--- config.mk ---
export PLATFORM = asap7
export DESIGN_NAME = pipelined_control
export DESIGN_NICKNAME = d
export VERILOG_FILES = /design/src/rtl/control_pkg.sv /design/src/rtl/control_decode.sv /design/src/rtl/pipelined_control.sv
export SDC_FILE = /design/constraint.sdc
export NUM_CORES = 1
export LEC_CHECK = 0
export BUFFER_PORTS_ARGS = -buffer_cell BUFx2_ASAP7_75t_R
export CORE_MARGIN = 1.5
export CORE_UTILIZATION = 55
export CORNER = WC
export DETAILED_ROUTE_END_ITERATION = 16
export GPL_TIMING_DRIVEN = 0
export PLACE_DENSITY = 0.92
export SLEW_MARGIN = 40
export SYNTH_ARGS = -nofsm -noshare
export SYNTH_HDL_FRONTEND = slang
export SYNTH_SLANG_ARGS = --single-unit
--- constraint.sdc ---
# times in ps, capacitances in fF
create_clock -name clk -period 515 [get_ports clk]
set_input_delay 51.5 -clock clk [delete_from_list [all_inputs] [get_ports clk]]
set_output_delay 51.5 -clock clk [all_outputs]
set_load 0.5 [all_outputs]
--- src/rtl/control_pkg.sv ---
// Shared opcodes, control-field codes, FSM encoding and control-word layout
// for the registered control decoder.
package control_pkg;

    localparam logic [3:0] OP_ATYPE = 4'b1111;
    localparam logic [3:0] OP_LW    = 4'b1000;
    localparam logic [3:0] OP_SW    = 4'b1011;
    localparam logic [3:0] OP_BLT   = 4'b0100;
    localparam logic [3:0] OP_BGT   = 4'b0101;
    localparam logic [3:0] OP_BEQ   = 4'b0110;
    localparam logic [3:0] OP_JMP   = 4'b1100;
    localparam logic [3:0] OP_HALT  = 4'b0000;

    localparam logic [1:0] ALU_ADD   = 2'b00;
    localparam logic [1:0] ALU_SUB   = 2'b01;
    localparam logic [1:0] ALU_FUNCT = 2'b10;

    localparam logic [1:0] RW_NONE = 2'b00;
    localparam logic [1:0] RW_ONE  = 2'b01;
    localparam logic [1:0] RW_PAIR = 2'b10;

    localparam logic [1:0] JB_NONE   = 2'b00;
    localparam logic [1:0] JB_BRANCH = 2'b01;
    localparam logic [1:0] JB_JUMP   = 2'b10;

    typedef enum logic {
        IDLE = 1'b0,
        MD   = 1'b1
    } state_t;

    typedef struct packed {
        logic       aluBType;
        logic       aluSrc;
        logic       signExtendFlag;
        logic       memRead;
        logic       memToReg;
        logic       memWrite;
        logic [1:0] aluControl;
        logic [1:0] regWrite;
        logic [1:0] jumpBranch;
    } ctrl_word_t;

    localparam ctrl_word_t CTRL_NOP = '0;

endpackage

--- src/rtl/control_decode.sv ---
// Combinational opcode decoder: produces the control word, a legal flag,
// a HALT indication and the multiply/divide start request.
module control_decode
    import control_pkg::*;
#(
    parameter int OPCODE_W = 4
) (
    input  logic [OPCODE_W-1:0] opcode,
    input  logic                multiDiv,
    output ctrl_word_t          word,
    output logic                legal,
    output logic                halt,
    output logic                md_start
);

    always_comb begin
        word     = CTRL_NOP;
        legal    = 1'b1;
        halt     = 1'b0;
        md_start = 1'b0;
        // Any set bit above the 4-bit opcode field makes the instruction illegal.
        if ((opcode >> 4) != '0) begin
            legal = 1'b0;
        end else begin
            case (opcode[3:0])
                OP_ATYPE: begin
                    word.aluControl = ALU_FUNCT;
                    word.regWrite   = multiDiv ? RW_PAIR : RW_ONE;
                    md_start        = multiDiv;
                end
                OP_LW: begin
                    word.aluSrc         = 1'b1;
                    word.signExtendFlag = 1'b1;
                    word.memRead        = 1'b1;
                    word.memToReg       = 1'b1;
                    word.regWrite       = RW_ONE;
                    word.aluControl     = ALU_ADD;
                end
                OP_SW: begin
                    word.aluSrc         = 1'b1;
                    word.signExtendFlag = 1'b1;
                    word.memWrite       = 1'b1;
                    word.aluControl     = ALU_ADD;
                end
                OP_BLT, OP_BGT, OP_BEQ: begin
                    word.signExtendFlag = 1'b1;
                    word.aluControl     = ALU_SUB;
                    word.jumpBranch     = JB_BRANCH;
                    word.aluBType       = (opcode[3:0] != OP_BEQ);
                end
                OP_JMP:  word.jumpBranch = JB_JUMP;
                OP_HALT: halt = 1'b1;
                default: legal = 1'b0;
            endcase
        end
    end

endmodule

--- src/rtl/pipelined_control.sv ---
// Registered control decoder with multiply/divide hold, stall, flush and sticky HALT.
// Optional illegalTrap output enabled by defining CTRL_ILLEGAL_TRAP_EN.
module pipelined_control
    import control_pkg::*;
#(
    parameter int OPCODE_W  = 4,
    parameter int MD_CYCLES = 8
) (
    input  logic                clk,
    input  logic                rst_n,
    input  logic                instrValid,
    output logic                instrReady,
    input  logic [OPCODE_W-1:0] opcode,
    input  logic                multiDiv,
    input  logic                stall,
    input  logic                flush,
    output logic                ctrlValid,
    output logic                aluBType,
    output logic                aluSrc,
    output logic                signExtendFlag,
    output logic                memRead,
    output logic                memToReg,
    output logic                memWrite,
    output logic [1:0]          aluControl,
    output logic [1:0]          regWrite,
    output logic [1:0]          jumpBranch,
    output logic                mdBusy,
    output logic                mdDone,
    output logic                halted
`ifdef CTRL_ILLEGAL_TRAP_EN
    ,
    output logic                illegalTrap
`endif
);

    localparam int CNT_W = (MD_CYCLES > 1) ? $clog2(MD_CYCLES) : 1;
`ifdef CTRL_ILLEGAL_TRAP_EN
    localparam bit TRAP_EN = 1'b1;
`else
    localparam bit TRAP_EN = 1'b0;
`endif

    ctrl_word_t       dec_word;
    logic             dec_legal;
    logic             dec_halt;
    logic             dec_md_start;
    ctrl_word_t       ctrl_p1;
    logic             vld_p1;
    state_t           state;
    logic [CNT_W-1:0] cnt;
    logic             halt_q;
    logic             accept;

    control_decode #(.OPCODE_W(OPCODE_W)) u_decode (
        .opcode   (opcode),
        .multiDiv (multiDiv),
        .word     (dec_word),
        .legal    (dec_legal),
        .halt     (dec_halt),
        .md_start (dec_md_start)
    );

    assign instrReady = rst_n && (state == IDLE) && !stall && !halt_q && !flush;
    assign accept     = instrValid && instrReady;

`ifdef CTRL_ILLEGAL_TRAP_EN
    logic trap_q;

    always_ff @(posedge clk) begin
        if (!rst_n || flush) begin
            trap_q <= 1'b0;
        end else if (!stall) begin
            trap_q <= accept && !dec_legal;
        end
    end

    assign illegalTrap = trap_q;
`endif

    // p0 -> p1: decode result captured into the execute-facing register
    always_ff @(posedge clk) begin
        if (!rst_n) begin
            ctrl_p1 <= CTRL_NOP;
            vld_p1  <= 1'b0;
            state   <= IDLE;
            cnt     <= '0;
            halt_q  <= 1'b0;
        end else if (flush) begin
            ctrl_p1 <= CTRL_NOP;
            vld_p1  <= 1'b0;
            state   <= IDLE;
            cnt     <= '0;
        end else if (!stall) begin
            case (state)
                IDLE: begin
                    if (accept) begin
                        ctrl_p1 <= dec_word;
                        // With the trap enabled an illegal opcode's NOP is not marked live.
                        vld_p1  <= dec_legal || !TRAP_EN;
                        if (dec_halt) halt_q <= 1'b1;
                        if (dec_md_start) begin
                            state <= MD;
                            cnt   <= CNT_W'(MD_CYCLES - 1);
                        end
                    end else begin
                        ctrl_p1 <= CTRL_NOP;
                        vld_p1  <= 1'b0;
                    end
                end
                MD: begin
                    if (cnt == '0) begin
                        state   <= IDLE;
                        ctrl_p1 <= CTRL_NOP;
                        vld_p1  <= 1'b0;
                    end else begin
                        cnt <= cnt - 1'b1;
                    end
                end
                default: state <= IDLE;
            endcase
        end
    end

    assign mdBusy         = (state == MD);
    assign mdDone         = mdBusy && (cnt == '0);
    assign halted         = halt_q;
    assign ctrlValid      = vld_p1;
    assign aluBType       = ctrl_p1.aluBType;
    assign aluSrc         = ctrl_p1.aluSrc;
    assign signExtendFlag = ctrl_p1.signExtendFlag;
    assign memRead        = ctrl_p1.memRead;
    assign memToReg       = ctrl_p1.memToReg;
    assign memWrite       = ctrl_p1.memWrite;
    assign aluControl     = ctrl_p1.aluControl;
    assign regWrite       = ctrl_p1.regWrite;
    assign jumpBranch     = ctrl_p1.jumpBranch;

endmodule

==> results.py <==
metrics = {
    "critical_path": {
        "startpoint_type": "flop",
        "cp_max_fo": 7,
        "cp_top_family": "simple AND/OR/NAND/NOR gates",
        "required_ps": 568,
        "crit_chain": "AND5x2 -> AND5x2 -> AO21x1 -> OA211x2 -> BUFx6f",
        "critPathBufInv": 1,
        "cp_common_cell": "AND5x2",
        "cpPeakStageDelay_ps": 113,
        "crit_path_top_delay_cell": "DFFHQNx1",
        "crit_type": "flop to flop",
        "end_kind": "flop",
        "arrival_ps": 429,
    },
    "sta": {
        "hold_viol": 0,
        "finClkSkew_ps": 3.88,
        "slew_violations": 0,
        "finalSetupViolations": 0,
        "finalSetupTns_ps": 0,
        "rsz0062_at_grt": "false",
        "fmax_mhz": 2660,
        "slew_headroom": 0.744,
        "fin_crit_sh": 0.730,
        "tightest_slew_ps": 82.0,
        "period_minus_slack_ps": 376,
    },
    "finish": {
        "finalNonFillerCells": 162,
        "fin_nets": 139,
        "fill_cells": 119,
        "seqCellArea_um2": 4.67,
        "area_growth_pct": 26.3,
        "drive_above_1_share": 0.500,
        "multiInputGateArea_um2": 6.08,
        "antenna_cells": 0,
    },
    "job": {
        "cap_violations": 0,
    },
    "grt": {
        "grt_pass1_wl_um": 378,
        "grtUsageTotal": 0.0495,
        "grt_max_degree": 11,
        "overflow": 0,
        "grt_pass1_vias": 880,
    },
    "cts": {
        "cts_setup_buffers": 0,
        "cts_htree_levels": 1,
        "clock_sinks": 16,
        "worstSkewPairLatency_ps": 64,
        "cts_resized": 0,
        "clk_path_buf_depth": 2,
        "path_clk_slew_ps": 43,
        "cts_root_buffer": "BUFx2",
        "cts_tree": "done",
        "numCtsBuffers": 3,
        "hold_buffers": 0,
    },
    "synth": {
        "synth.most_common_cell": "INVx1",
        "synthSimpleGateAreaFrac": 0.233,
        "synthXorXnorAreaFrac": 0,
        "ys_seq_area_frac": 0.380,
        "async_flop_share": 0,
        "synth_comb_area_leader": "compound AO/OA/AOI/OAI gates",
        "netlist_instances": 98,
        "syn_area_um2": 12.3,
        "syn_area_per_cell_um2": 0.125,
        "synth.distinct_cells": 21,
        "yosysTopAreaCellShare": 0.380,
        "ys_warn_count": 1,
        "synth.net_count": 108,
        "ys_seq_elements": 16,
        "synth_compound_area_frac": 0.262,
        "synth_fa_ha_area_frac": 0,
        "ys.flop_type": "DFFHQNx1",
        "yosysTopAreaCell": "DFFHQNx1",
        "synthTopCellsByCount": "20 x INVx1, 16 x DFFHQNx1, 10 x AND2x2",
        "synth_area_leaders": "DFFHQNx1 38%, AND2x2 7.1%, INVx1 7.1%, OA21x2 6.7%, AND5x2 4.8%",
    },
    "floorplan": {
        "die_y_um": 7.72,
        "rows": 17,
        "fp.dieArea_um2": 59.7,
        "start_util": 0.569,
        "core_area_um2": 21.6,
        "fp.dieW_um": 7.72,
        "io_pins": 27,
    },
    "hold_path": {
        "hold_class": "primary input to flop",
    },
    "pwr": {
        "power_density_nw_per_um2": 3290,
        "ir_drop_mv": 1.47,
        "p_leak_nw": 213,
    },
    "place": {
        "hpwlAfterDp_um": 193,
        "port_buffers": 26,
        "place_congestion": 0.487,
        "dp_cells": 158,
    },
    "routing": {
        "vias": 927,
        "viasPerCell": 5.72,
        "drtPass1Iterations": 4,
        "routedWlPerCell_um": 1.41,
        "ant_nets": 0,
        "drc": 0,
        "totalWireLength_um": 229,
        "drtIter0Drc": 18,
    },
    "run_status": {
        "status": "completed",
    },
}
[state kept, by name (all words and copies together) (netlist names)]
register / cells
jumpBranch: 2
memWrite: 1
signExtendFlag: 1
halted: 1
memRead: 1
ctrlValid: 1
mdBusy: 1
regWrite: 2
aluControl: 1
aluSrc: 1
aluBType: 1
cnt: 3
[final cells by class]
class / instances / area share
Multi-Input combinational cell: 54 / 0.392
Sequential cell: 16 / 0.301
Timing Repair Buffer: 26 / 0.122
Inverter: 22 / 0.0659
Tap cell: 34 / 0.0640
Buffer: 6 / 0.0329
Clock buffer: 4 / 0.0216
[cell usage in the layout (no fill, tap or decap), types with 4 or more instances in the layout]
cell / count
AND2x2: 10
AND3x1: 6
AO21x1: 6
AO32x1: 4
BUFx2: 34
DFFHQNx1: 16
INVx1: 20
NOR2x1: 4
OA21x2: 8
[stage by stage]
stage	instance area, um2	hold WS (ps)	power, W	setup slack, ps	utilization
2_1_floorplan	12.3	56.5	0.0000334	154	-
3_3_place_gp	15.2	88.2	0.0000356	141	0.703
3_5_place_dp	15.2	88.9	0.0000357	142	0.703
4_1_cts	15.5	9.07	0.0000514	140	0.719
5_1_grt	15.5	6.80	0.0000525	131	0.719
6_report	15.5	11.6	0.0000510	139	0.719
[metal layers]
layer / wire (um) / share of wire / vias up / global-route usage
M7: 0 / 0 / - / 0
M6: 0 / 0 / 0 / 0
M5: 14 / 0.061 / 0 / 0.0235
M4: 24 / 0.10 / 21 / 0.0259
M3: 110 / 0.48 / 65 / 0.0987
M2: 80 / 0.35 / 455 / 0.0946
M1: - / - / 386 / -
[worst paths after layout]
path,start,to,slack (ps),cells after the start
setup / recovery,mdBusy,mdBusy,139,5
hold / removal,rst_n,halted,12,2
setup reg to reg,mdBusy,mdBusy,139,5
hold reg to reg,ctrlValid,ctrlValid,97,2
[logic make-up after synthesis]
kind of cell           Yosys count
and+or+nand+nor                 27
AOI/OAI and AO/OA               27
DFF                             16
buffers and inverters           28
[where the power goes]
part             total, W  internal (W)  leakage [nW]  switching [W]
sequential      0.0000291     0.0000289          40.2    0.000000124
clock           0.0000166    0.00000742          4.71     0.00000914
combinational  0.00000540    0.00000229           168     0.00000295
Note: power is estimated with default switching activity, not from simulation.
